$ cat src/rtl/mole_pkg.sv
// Shared definitions for the whack-a-mole blocks: game state encoding and LFSR constants.
package mole_pkg;

    typedef enum logic [2:0] {
        S_IDLE,
        S_ARM,
        S_SHOW,
        S_RELEASE,
        S_OVER
    } mole_state_t;

    localparam int unsigned LFSR_W = 16;
    localparam logic [LFSR_W-1:0] LFSR_SEED_DEFAULT = 16'hACE1;
    // Right-shifting Fibonacci form of x^16+x^14+x^13+x^11: feedback from bits 0, 2, 3 and 5.
    localparam logic [LFSR_W-1:0] LFSR_TAPS = 16'h002D;

endpackage

$ cat src/rtl/mole_pattern_pick.sv
// Free-running LFSR plus a picker that turns its state into a pattern with exactly num_lit bits set.
module mole_pattern_pick
    import mole_pkg::*;
#(
    parameter int unsigned N_MOLES = 7
) (
    input  logic               clk,
    input  logic               rst_n,
    input  logic               load,
    input  logic [15:0]        seed,
    input  logic [4:0]         num_lit,
    output logic [N_MOLES-1:0] pattern
);

    logic [LFSR_W-1:0]  lfsr;
    logic [N_MOLES-1:0] pick;
    logic [4:0]         cnt;

    always_ff @(posedge clk) begin
        if (!rst_n) begin
            lfsr <= LFSR_SEED_DEFAULT;
        end else if (load) begin
            lfsr <= (seed == '0) ? LFSR_SEED_DEFAULT : seed;
        end else begin
            lfsr <= {^(lfsr & LFSR_TAPS), lfsr[LFSR_W-1:1]};
        end
    end

    // LFSR one-bits win from the lowest index up; any shortfall is filled from the lowest clear bits.
    always_comb begin
        pick = '0;
        cnt  = '0;
        for (int i = 0; i < int'(N_MOLES); i++) begin
            if (lfsr[i] && (cnt < num_lit)) begin
                pick[i] = 1'b1;
                cnt     = cnt + 5'd1;
            end
        end
        for (int i = 0; i < int'(N_MOLES); i++) begin
            if (!pick[i] && (cnt < num_lit)) begin
                pick[i] = 1'b1;
                cnt     = cnt + 5'd1;
            end
        end
    end

    assign pattern = pick;

endmodule

$ cat src/rtl/mole_round_engine.sv
// Whack-a-mole game core: rounds, press detection with lockout, lives, saturating score and level.
module mole_round_engine
    import mole_pkg::*;
#(
    parameter int unsigned N_MOLES         = 7,
    parameter int unsigned SCORE_W         = 8,
    parameter int unsigned TIMER_W         = 16,
    parameter int unsigned GAME_TICKS      = 60000,
    parameter int unsigned ROUND_TICKS     = 5000,
    parameter int unsigned ROUND_STEP      = 1000,
    parameter int unsigned MIN_ROUND_TICKS = 1000,
    parameter int unsigned LEVEL_STEP      = 5,
    parameter int unsigned MAX_LEVEL       = 3,
    parameter int unsigned LIVES           = 3
) (
    input  logic               clk,
    input  logic               rst_n,
    input  logic               tick,
    input  logic               start,
    input  logic [N_MOLES-1:0] btn,
    input  logic [15:0]        seed,
    output logic [N_MOLES-1:0] mole_out,
    output logic [SCORE_W-1:0] score,
    output logic [2:0]         level,
    output logic [2:0]         lives,
    output logic               hit_pulse,
    output logic               miss_pulse,
    output logic               game_over
);

    mole_state_t        state, state_next;
    logic [TIMER_W-1:0] game_timer, game_timer_next;
    logic [TIMER_W-1:0] round_timer, round_timer_next;
    logic [N_MOLES-1:0] pattern_q, pattern_next;
    logic [N_MOLES-1:0] hit_mask, hit_mask_next;
    logic [N_MOLES-1:0] lockout, lockout_next;
    logic [N_MOLES-1:0] btn_q, press, pick;
    logic [SCORE_W-1:0] score_next;
    logic [2:0]         level_next, lives_next, lives_dec;
    logic               hit_next, miss_next, load_seed, in_game;
    logic [4:0]         num_lit;

    function automatic logic [2:0] level_of(input logic [SCORE_W-1:0] s);
        int unsigned q;
        q = 32'(s) / LEVEL_STEP;
        if (q > MAX_LEVEL) q = MAX_LEVEL;
        return 3'(q);
    endfunction

    // Round length shrinks per level but never below the floor, and never wraps.
    function automatic logic [TIMER_W-1:0] round_len(input logic [2:0] lvl);
        int unsigned cut, len;
        cut = 32'(lvl) * ROUND_STEP;
        len = (cut >= ROUND_TICKS) ? MIN_ROUND_TICKS : (ROUND_TICKS - cut);
        if (len < MIN_ROUND_TICKS) len = MIN_ROUND_TICKS;
        return TIMER_W'(len);
    endfunction

    assign num_lit   = ((32'(level) + 1) > N_MOLES) ? 5'(N_MOLES) : (5'(level) + 5'd1);
    assign press     = btn & ~btn_q & ~lockout;
    assign lives_dec = (lives == 3'd0) ? 3'd0 : (lives - 3'd1);

    mole_pattern_pick #(
        .N_MOLES (N_MOLES)
    ) u_pick (
        .clk     (clk),
        .rst_n   (rst_n),
        .load    (load_seed),
        .seed    (seed),
        .num_lit (num_lit),
        .pattern (pick)
    );

    always_ff @(posedge clk) begin
        if (!rst_n) begin
            state       <= S_IDLE;
            game_timer  <= '0;
            round_timer <= '0;
            pattern_q   <= '0;
            hit_mask    <= '0;
            lockout     <= '0;
            btn_q       <= '0;
            score       <= '0;
            level       <= '0;
            lives       <= '0;
            hit_pulse   <= 1'b0;
            miss_pulse  <= 1'b0;
        end else begin
            state       <= state_next;
            game_timer  <= game_timer_next;
            round_timer <= round_timer_next;
            pattern_q   <= pattern_next;
            hit_mask    <= hit_mask_next;
            lockout     <= lockout_next;
            btn_q       <= btn;
            score       <= score_next;
            level       <= level_next;
            lives       <= lives_next;
            hit_pulse   <= hit_next;
            miss_pulse  <= miss_next;
        end
    end

    always_comb begin
        state_next       = state;
        game_timer_next  = game_timer;
        round_timer_next = round_timer;
        pattern_next     = pattern_q;
        hit_mask_next    = hit_mask;
        lockout_next     = lockout;
        score_next       = score;
        lives_next       = lives;
        hit_next         = 1'b0;
        miss_next        = 1'b0;
        load_seed        = 1'b0;
        in_game          = (state == S_ARM) || (state == S_SHOW) || (state == S_RELEASE);

        if (in_game && tick && (game_timer != '0)) begin
            game_timer_next = game_timer - TIMER_W'(1);
        end

        case (state)
            S_IDLE, S_OVER: begin
                if (start) begin
                    load_seed       = 1'b1;
                    game_timer_next = TIMER_W'(GAME_TICKS);
                    lives_next      = 3'(LIVES);
                    score_next      = '0;
                    state_next      = S_ARM;
                end
            end
            S_ARM: begin
                pattern_next     = pick;
                round_timer_next = round_len(level);
                hit_mask_next    = '0;
                lockout_next     = '0;
                state_next       = S_SHOW;
            end
            S_SHOW: begin
                if (tick && (round_timer != '0)) begin
                    round_timer_next = round_timer - TIMER_W'(1);
                end
                hit_mask_next = hit_mask | (press & pattern_q);
                // Wrong presses outrank completion so a sloppy multi-press cannot score.
                if ((press & ~pattern_q) != '0) begin
                    lives_next   = lives_dec;
                    miss_next    = 1'b1;
                    lockout_next = lockout | (press & ~pattern_q);
                end else if (((hit_mask | press) & pattern_q) == pattern_q) begin
                    score_next = (&score) ? score : (score + SCORE_W'(1));
                    hit_next   = 1'b1;
                    state_next = S_RELEASE;
                end else if (round_timer == '0) begin
                    lives_next = lives_dec;
                    miss_next  = 1'b1;
                    state_next = S_RELEASE;
                end
            end
            S_RELEASE: begin
                if (btn == '0) state_next = S_ARM;
            end
            default: state_next = S_IDLE;
        endcase

        level_next = level_of(score_next);

        if (in_game && ((game_timer_next == '0) || (lives_next == 3'd0))) begin
            state_next = S_OVER;
        end
    end

    assign mole_out  = (state == S_SHOW) ? pattern_q : '0;
    assign game_over = (state == S_OVER);

endmodule
$ cat config.mk
export PLATFORM = asap7
export DESIGN_NAME = mole_round_engine
export DESIGN_NICKNAME = d
export VERILOG_FILES = /design/src/rtl/mole_pkg.sv /design/src/rtl/mole_pattern_pick.sv /design/src/rtl/mole_round_engine.sv
export SDC_FILE = /design/constraint.sdc
export NUM_CORES = 1
export LEC_CHECK = 0
export BUFFER_PORTS_ARGS = -buffer_cell BUFx2_ASAP7_75t_R
export CAP_MARGIN = 20
export CORE_MARGIN = 2
export CORE_UTILIZATION = 46
export CORNER = BC
export CTS_BUF_LIST = BUFx8_ASAP7_75t_R
export CTS_CLUSTER_SIZE = 16
export DETAILED_ROUTE_END_ITERATION = 7
export GPL_ROUTABILITY_DRIVEN = 1
export HOLD_SLACK_MARGIN = 3.0
export PLACE_DENSITY_LB_ADDON = 0.25
export SLEW_MARGIN = 20
export SYNTH_ARGS = -nofsm -noshare
export SYNTH_HDL_FRONTEND = slang
export SYNTH_SLANG_ARGS = --single-unit
$ cat constraint.sdc
# times in ps, capacitances in fF
create_clock -name clk -period 690 [get_ports clk]
set_input_delay 103.5 -clock clk [delete_from_list [all_inputs] [get_ports clk]]
set_output_delay 103.5 -clock clk [all_outputs]
set_load 2 [all_outputs]
==> results of run 1 <==
placed cells by master, fill, tap and decap left out, types with 20 or more instances in the layout:
master     n
DFFHQNx1  95
INVx1     75
AND2x2    66
AND3x1    54
BUFx2     50
AO21x1    47
OA21x2    45
NOR2x1    41
NAND2x1   37
OA211x2   36
OR3x1     21
OR2x2     20
worst max-delay path by stage:
stage,startpoint,to,slack (ps),cells after the start
finish,level[1],pattern_q[4],75,20
global route,level[1],pattern_q[4],65,20
CTS,level[1],pattern_q[4],80,20
detailed placement,level[1],pattern_q[5],79,20
global placement,level[1],pattern_q[5],91,20
floorplan,u_pick.lfsr[0],pattern_q[4],128,22
stage by stage:
stage	cell area [µm²]	utilization	instances	total power, µW
6_report	99.3	0.500	889	1380
5_1_grt	99.3	0.500	889	1430
4_1_cts	99.3	0.500	889	1380
3_5_place_dp	96.5	0.486	873	1230
3_3_place_gp	96.5	0.486	873	1220
2_1_floorplan	93.3	-	758	1170
cell families (layout without fill, tap and decap cells):
family	count (synthesis)	count (layout)	synth area share
compound gates	224	224	0.288
xor+xnor	29	29	0.0500
fa+ha+maj	2	2	0.00281
buf+inv	117	144	0.0744
other cells	1	1	0.000469
flops	95	95	0.297
simple gates	290	290	0.287
power by group through the flow:
stage	clock [µW]	sequential [µW]	combinational [µW]
after floorplan	0	339	827
after global placement	0	356	862
after detailed placement	0	356	869
after CTS	158	349	873
after global routing	164	353	908
final	157	349	877
cell type report:
class	instances	area share
multi-input combinational	545	0.590
sequential	95	0.279
timing repair buffer	50	0.0367
inverter	78	0.0352
tap	104	0.0305
clock buffer	10	0.0176
clock inverter	6	0.0106
tie	1	0.000440
routing by layer:
metal / wire length [µm] / track usage / vias up
M7: 0 / 0 / -
M6: 0 / 0 / 0
M5: 63 / 0.0170 / 0
M4: 152 / 0.0196 / 55
M3: 924 / 0.138 / 360
M2: 735 / 0.153 / 3849
M1: - / - / 2726
registers in the layout (all words and copies together) (netlist names):
name	flops
btn_q	7
hit_mask	7
score	8
pattern_q	7
lives	3
hit_pulse	1
level	3
game_timer	16
miss_pulse	1
u_pick.lfsr	16
state	3
round_timer	16
lockout	7
==> metrics.md, run 1 <==
| Metric | Value |
|---|---|
| Total grt overflow | `0` |
| Cells along the critical path | `AND2x2 > AO22x2 > AOI211x1 > AO22x1 > OAI21x1 > OA21x2 > XNOR2x2 > OR4x1 > AO32x1 > AO221x2 > OA211x2 > AOI211x1 > OA211x2 > XOR2x2 > XOR2x2 > OA21x2 > AO21x1 > XNOR2x2 > OA211x2 > AOI21x1` |
| Post-CTS Resized | `0` |
| P_leak | `0.0646 µW` |
| Comb power frac | `0.634` |
| Via count | `6,990` |
| Final Max Tran Viols | `0` |
| Post-synthesis sequential area ratio | `0.297` |
| Hpwl dp | `roughly 1400 µm` |
| Sw Pwr | `between 500 and 600 µW` |
| Input/output buffers | `50` |
| Worst Path Buf+Inv | `0` |
| Maxcap violations | `0` |
| #FFs+latches synth | `between 90 and 100` |
| Worst VDD drop | `~3.9 mV` |
| Largest net degree at the start of global routing | `~70` |
| Async S/R FF share, synth | `0` |
| Clock buffer depth | `2` |
| Netlist Area Pre-Place | `between 90 and 100 µm²` |
| Crit-path max FO | `13` |
| Worst-path clk slew | `16 ps` |
| Crit-path max cell delay | `between 70 and 80 ps` |
| Postcts setup bufs | `0` |
| Worst hold path depth | `1` |
| Status | `finished, final reports clean` |
| TritonCTS clock tree | `built` |
| Fraction of layout cells with a size suffix above 1 | `0.377` |
| Die ar. | `around 330 µm²` |
| Least-Margin Pin Slew | `191 ps` |
| Mean routed wirelength per cell | `about 2.1 µm` |
| Internal cell power | `807 µW` |
| Syn. warnings | `1` |
| Multi-input logic area | `about 59 µm²` |
| Ant. Diodes | `0` |
| Synth-to-layout area growth | `6.47%` |
| Largest area contributor in the synthesized netlist | `DFFHQNx1` |
| Synth top area share | `0.297` |
| Synth unique cells | `between 50 and 60` |
| Hold WS | `between 20 and 30 ps` |
| Share of power burned in registers | `0.252` |
| Worst skew pair latency | `44 ps` |
| Ys flop type | `DFFHQNx1` |
| Vias/cell | `about 8` |
| H-tree depth | `3` |
| Sw frac | `0.416` |
| Initial Util | `0.470` |
| Worst hold path startpoint | `u_pick.lfsr[7]` |
| Cell Rows | `52` |
| Initial drt markers | `about 160` |
| Post-Route WL | `1880 µm` |
| Syn Inst Count | `758` |
| Final Hold Fails | `0` |
| Startpoint Class | `flop` |
| Worst clock skew | `around 3.7 ps` |
| R2r setup slk | `75 ps` |
| Synth top area cells | `DFFHQNx1, AND2x2, AND3x1` |
| Syn_nets | `between 700 and 800` |
| CTS sink count | `95` |
| GP Congestion | `around 0.59` |
| Chip Width | `about 18 µm` |
| CORE AREA | `199 µm²` |
| Hold Crit Class | `flop to flop` |
| Die span in y | `18.2 µm` |
| Vias in the first global route | `between 6,000 and 7,000` |
| Fillers | `slightly above 1,000` |
| Final net count | `807` |
| Final worst path period share | `0.891` |
| Unrepaired setup endpoints after global routing | `false` |
| Worst reg-to-reg path cell count | `20` |
| Final Worst Setup Slack | `75.0 ps` |
| First-pass GRT wire length | `between 3000 and 4000 µm` |
| Slew headroom | `0.403` |
| 1st-pass router iterations | `4` |
| Critical path class | `flop to flop` |
| Crit-path slowest cell | `DFFHQNx1` |
| Setup_tns | `0 ps` |
| GRT Util Overall | `0.0676` |
| Register area | `27.7 µm²` |
| Clock power frac | `0.113` |
| Remaining antenna violation count | `0` |
| # hold bufs at CTS | `0` |
| CTS root buf | `BUFx8` |
| Num CTS Buffers | `9` |
| Data required, critical path | `~720 ps` |
| Hold Crit Endpoint | `u_pick.lfsr[6]` |
| Pwr Density | `approximately 14,000 nW/µm²` |
| Post-route minimum period | `615 ps` |
| Post-synth top cells | `DFFHQNx1, INVx1, AND2x2, AND3x1, AO21x1` |
| Setup-failing EPs final | `0` |
| Worst Path Arrival | `647 ps` |
| Top-count cell post-synth | `DFFHQNx1` |
| Remaining DRCs | `0` |
| Ports | `51` |
| Pre-CTS setup slack | `a little under 80 ps` |
| Beginning of the worst register-to-register path | `level[1]` |
| CP endpoint kind | `flop` |
| R2R Path End | `pattern_q[4]` |
| F_max | `between 1500 and 2000 MHz` |
| Cell mode on critical path | `OA211x2` |
| Syn Area/Cell | `0.123 µm²` |
| CP delay by family, top | `compound AO/OA/AOI/OAI gates` |
No activity file was read; power rests on OpenSTA's default activity.
==> inputs of run 2 (changes only) <==
--- a/config.mk
+++ b/config.mk
@@ -7,7 +7,7 @@
 export LEC_CHECK = 0
 export BUFFER_PORTS_ARGS = -buffer_cell BUFx2_ASAP7_75t_R
 export CAP_MARGIN = 20
-export CORE_MARGIN = 2
+export CORE_MARGIN = 1.2
 export CORE_UTILIZATION = 46
 export CORNER = BC
 export CTS_BUF_LIST = BUFx8_ASAP7_75t_R
==> metrics.md, run 2 (synthesized netlist as in run 1, its figures left out) <==
| Metric | Value |
|---|---|
| Status | `finished, final reports clean` |
| Crit-path max FO | `13` |
| Worst Path Arrival | `~650 ps` |
| GRT Util Overall | `0.0805` |
| H-tree depth | `3` |
| P_leak | `around 0.064 µW` |
| CP endpoint kind | `flop` |
| Hold Crit Class | `flop to flop` |
| M2 wire length | `around 730 µm` |
| M4 WL | `between 100 and 150 µm` |
| Cells along the critical path | `AND2x2 > AO22x2 > AOI211x1 > AO22x1 > OAI21x1 > OA21x2 > XNOR2x2 > OR4x1 > AO32x1 > AO221x2 > OA211x2 > AOI211x1 > OA211x2 > XOR2x2 > XOR2x2 > OA21x2 > AO21x1 > XNOR2x2 > OA211x2 > AOI21x1` |
| Critical path class | `flop to flop` |
| Top routing layer in use | `M5` |
| Post-route minimum period | `approximately 610 ps` |
| Mean routed wirelength per cell | `between 2 and 2.5 µm` |
| Final worst path period share | `0.890` |
| Worst VDD drop | `3.60 mV` |
| Chip Width | `~17 µm` |
| Sw Pwr | `573 µW` |
| Most common cell after layout, fill and taps aside | `DFFHQNx1` |
| Final Worst Setup Slack | `about 76 ps` |
| F_max | `roughly 1600 MHz` |
| Total grt overflow | `0` |
| CORE AREA | `~200 µm²` |
| Via count | `a little under 7,000` |
| Num CTS Buffers | `9` |
| Cell mode on critical path | `OA211x2` |
| Die ar. | `around 280 µm²` |
| Commonest cells after routing, fill and taps aside | `DFFHQNx1, INVx1, AND2x2` |
| Startpoint Class | `flop` |
| Unrepaired setup endpoints after global routing | `false` |
| Final net count | `807` |
| Data required, critical path | `about 700 ps` |
| First-pass GRT wire length | `between 3000 and 4000 µm` |
| Cell Rows | `52` |
| Input/output buffers | `50` |
| Fillers | `roughly 1,000` |
| Worst skew pair latency | `approximately 43 ps` |
| Worst clock skew | `between 3 and 4 ps` |
| GP Congestion | `approximately 0.6` |
| Setup_tns | `0 ps` |
| Setup-failing EPs final | `0` |
| Ports | `between 50 and 60` |
| Internal cell power | `between 700 and 800 µW` |
| Slew headroom | `0.330` |
| TritonCTS clock tree | `built` |
| CP delay by family, top | `compound AO/OA/AOI/OAI gates` |
| Initial Util | `0.470` |
| # hold bufs at CTS | `0` |
| Synth-to-layout area growth | `6.02%` |
| Largest net degree at the start of global routing | `68` |
| Remaining DRCs | `0` |
| Hpwl dp | `1370 µm` |
| Die span in y | `approximately 17 µm` |
| Crit-path slowest cell | `DFFHQNx1` |
| Pre-CTS setup slack | `around 80 ps` |
| Comb power frac | `0.640` |
| Final Max Tran Viols | `0` |
| Maxcap violations | `0` |
| Vias in the first global route | `6,544` |
| Share of power burned in registers | `0.255` |
| Fraction of layout cells with a size suffix above 1 | `0.376` |
| Biggest registers after layout | `game_timer (16), round_timer (16), u_pick.lfsr (16)` |
| Clock power frac | `0.106` |
| Vias/cell | `slightly below 8` |
| Worst Path Buf+Inv | `0` |
| Post-CTS Resized | `0` |
| CTS sink count | `95` |
| Pwr Density | `13,900 nW/µm²` |
| WL M3 | `between 900 and 1000 µm` |
| Crit-path max cell delay | `about 74 ps` |
| Remaining antenna violation count | `0` |
| Clock buffer depth | `2` |
| CTS root buf | `BUFx8` |
| Postcts setup bufs | `0` |
| Final Hold Fails | `0` |
| 1st-pass router iterations | `4` |
| Worst-path clk slew | `between 10 and 15 ps` |
| Ant. Diodes | `0` |
| Sw frac | `0.418` |
| Least-Margin Pin Slew | `about 210 ps` |
| Initial drt markers | `229` |
| Post-Route WL | `around 1900 µm` |
## run 2: final cells by class
| cell class | instances | area, µm² | area share |
|---|---|---|---|
| Clock inverter | 7 | 0.802 | 0.00811 |
| Tap cell | 104 | 3.03 | 0.0307 |
| Clock buffer | 9 | 1.57 | 0.0159 |
| Timing Repair Buffer | 50 | 3.65 | 0.0369 |
| Sequential cell | 95 | 27.7 | 0.280 |
| Multi-Input combinational cell | 545 | 58.6 | 0.592 |
| Inverter | 78 | 3.50 | 0.0354 |
| Tie cell | 1 | 0.0437 | 0.000442 |
## run 2: final timing paths
kind	start	end	slack, ps	depth (start not counted)
hold reg to reg	u_pick.lfsr[8]	u_pick.lfsr[7]	31	1
setup reg to reg	level[1]	pattern_q[4]	76	20
hold / removal	u_pick.lfsr[8]	u_pick.lfsr[7]	31	1
setup / recovery	level[1]	pattern_q[4]	76	20
## run 2: metrics by stage
stage	cells	instance area [µm²]	utilization	hold WS [ps]	total power (µW)
3_3_place_gp	873	96.5	0.486	31.8	1220
6_report	889	98.9	0.498	31.4	1370
3_5_place_dp	873	96.5	0.486	32.0	1230
5_1_grt	889	98.9	0.498	32.9	1420
4_1_cts	889	98.9	0.498	31.4	1370
2_1_floorplan	758	93.3	-	31.5	1170
## run 2: per-layer routing
metal,up-vias,GRT usage
M7,-,0
M6,0,0
M5,0,0.0204
M4,53,0.0207
M3,334,0.167
M2,3808,0.182
M1,2726,-
## run 2: power by group through the flow
| stage | clock network, µW | registers [µW] | logic, µW |
|---|---|---|---|
| global placement | 0 | 356 | 862 |
| finish | 145 | 349 | 878 |
| floorplan | 0 | 339 | 827 |
| global route | 153 | 353 | 911 |
| CTS | 147 | 350 | 874 |
| detailed placement | 0 | 357 | 870 |
==> inputs of run 3 (changes only) <==
--- a/config.mk
+++ b/config.mk
@@ -5,6 +5,7 @@
 export SDC_FILE = /design/constraint.sdc
 export NUM_CORES = 1
 export LEC_CHECK = 0
+export ABC_AREA = 1
 export BUFFER_PORTS_ARGS = -buffer_cell BUFx2_ASAP7_75t_R
 export CAP_MARGIN = 20
 export CORE_MARGIN = 1.2
==> metrics.md, run 3 <==
| Metric | Value |
|---|---|
| Status | `complete, but fails checks` |
| Violated checks | `setup timing` |
| Worst-path clk slew | `around 16 ps` |
| Syn Inst Count | `829` |
| Multi-input logic area | `approximately 60 µm²` |
| Remaining DRCs | `0` |
| Hold Crit Class | `flop to flop` |
| CTS root buf | `BUFx8` |
| Input/output buffers | `50` |
| Grt peak-use layer | `M2` |
| Unrepaired setup endpoints after global routing | `true` |
| Fillers | `about 1,100` |
| Synth top area cells | `DFFHQNx1, NOR2x1, AOI21x1` |
| Crit-path max cell delay | `54 ps` |
| Slew headroom | `0.637` |
| Maxcap violations | `0` |
| GRT Util Overall | `0.0780` |
| GRT M3 Usage | `0.149` |
| Crit-path slowest cell | `DFFHQNx2` |
| F_max | `about 1400 MHz` |
| Final Max Tran Viols | `0` |
| CORE AREA | `roughly 200 µm²` |
| Worst clock skew | `about 4.0 ps` |
| Syn Area/Cell | `around 0.11 µm²` |
| Post-synth top cells | `INVx1, DFFHQNx1, NOR2x1, NAND2x1, AND3x1` |
| Final Worst Setup Slack | `-3.06 ps` |
| Vias in the first global route | `roughly 6,300` |
| CP endpoint kind | `flop` |
| Hold WS | `a little over 30 ps` |
| Final Hold Fails | `0` |
| Ports | `51` |
| Worst skew pair latency | `45 ps` |
| Async S/R FF share, synth | `0` |
| Register area | `roughly 28 µm²` |
| Adder-cell share of the synthesized area | `0` |
| 1st-pass router iterations | `4` |
| Crit-path max FO | `7` |
| Largest area contributor in the synthesized netlist | `DFFHQNx1` |
| M2 Resource Use GR | `0.195` |
| Ant. Diodes | `0` |
| Mean routed wirelength per cell | `between 1.5 and 2 µm` |
| M4 GRT Util | `0.0198` |
| #FFs+latches synth | `95` |
| Commonest cells after routing, fill and taps aside | `INVx1, DFFHQNx1, NOR2x1` |
| Critical path class | `flop to flop` |
| Post-Route WL | `approximately 1800 µm` |
| Die ar. | `about 280 µm²` |
| Vias/cell | `approximately 6.7` |
| GP Congestion | `~0.55` |
| Initial drt markers | `118` |
| Synth top area share | `0.294` |
| Worst Path Arrival | `just over 700 ps` |
| CTS sink count | `95` |
| Setup-failing EPs final | `2` |
| Most common cell after layout, fill and taps aside | `INVx1` |
| Via count | `6,832` |
| Syn_nets | `~860` |
| Final worst path period share | `1.00` |
| Xor/xnor cell area share of the yosys netlist | `0.0516` |
| Post-synthesis sequential area ratio | `0.294` |
| Cell Rows | `52` |
| Fraction of layout cells with a size suffix above 1 | `0.291` |
| Chip Width | `between 15 and 20 µm` |
| Post-Route Utilization | `0.531` |
| Startpoint Class | `flop` |
| Netlist Area Pre-Place | `between 90 and 100 µm²` |
| Post-synthesis compound-gate area fraction | `0.252` |
| Cell mode on critical path | `NAND2x1` |
| Syn. warnings | `1` |
| First-pass GRT wire length | `approximately 2900 µm` |
| Least-Margin Pin Slew | `approximately 120 ps` |
| Num CTS Buffers | `9` |
| Remaining antenna violation count | `0` |
| # hold bufs at CTS | `0` |
| Largest net degree at the start of global routing | `42` |
| Total grt overflow | `0` |
| Largest family of logic cells by synthesized area | `simple AND/OR/NAND/NOR gates` |
| Synth-to-layout area growth | `12.6%` |
| Clock buffer depth | `2` |
| Synth unique cells | `39` |
| Final net count | `a little over 900` |
| Biggest registers after layout | `game_timer (16), round_timer (16), u_pick.lfsr (16)` |
| Initial Util | `0.471` |
| H-tree depth | `3` |
| Die span in y | `roughly 17 µm` |
| Data required, critical path | `between 700 and 800 ps` |
| TritonCTS clock tree | `built` |
| Hpwl dp | `around 1400 µm` |
| Ys flop type | `DFFHQNx1` |
| Simple-Gate Fraction of Synth Area | `0.316` |
| Top-count cell post-synth | `INVx1` |
| Post-route minimum period | `just under 700 ps` |
-- run 3: worst paths after layout --
path	from	depth (start not counted)	to	slack [ps]
worst max-delay path	level[0]	42	pattern_q[6]	-3
worst min-delay path	u_pick.lfsr[8]	1	u_pick.lfsr[7]	31
worst max register to register	level[0]	42	pattern_q[6]	-3
worst min register to register	u_pick.lfsr[8]	1	u_pick.lfsr[7]	31
-- run 3: logic make-up (layout without fill, tap and decap cells) --
logic type      Yosys count  count (layout)
buf+inv                 166             250
flops                    95              95
simple gates            323             323
xor+xnor                 30              30
other cells               1               1
compound gates          214             214
-- run 3: layer usage --
| metal | wire length (µm) | part of all wire |
|---|---|---|
| M7 | 0 | 0 |
| M2 | 805 | 0.45 |
| M6 | 0 | 0 |
| M5 | 26 | 0.015 |
| M3 | 834 | 0.47 |
| M4 | 125 | 0.070 |
-- run 3: layout make-up --
class	count	share of cell area
tap	104	0.0285
timing repair buffer	89	0.0678
multi-input combinational	567	0.551
sequential	95	0.261
inverter	145	0.0615
clock buffer	9	0.0148
clock inverter	7	0.0147
tie	1	0.000412
-- run 3: repair_timing --
item	in CTS	in global routing
pin swaps	7	1
endpoints found under the hold margin	0	0
endpoints found under the setup margin	3	3
setup buffers	4	6
resized for setup	4	1
-- run 3: worst max-delay path: cells and delay by family, from the launching register on --
family,cells,cell delay (ps)
compound gates,13,184
xor+xnor,6,147
buf+inv,6,82
flops,1,54
simple gates,17,208
-- run 3: per-stage QoR --
stage | setup TNS [ps] | instance area (µm²) | std cells | setup WS, ps
5_1_grt | -67.5 | 106 | 1017 | -29.5
3_3_place_gp | -12.5 | 102 | 991 | -6.42
4_1_cts | -2.87 | 106 | 1011 | -1.65
2_1_floorplan | -86.3 | 94.5 | 829 | -33.6
3_5_place_dp | -32.9 | 102 | 991 | -15.2
6_report | -4.63 | 106 | 1017 | -3.06
Power of run 3 is not shown: default switching activity piles up to over one toggle a cycle in this logic, so the estimate is an artifact.
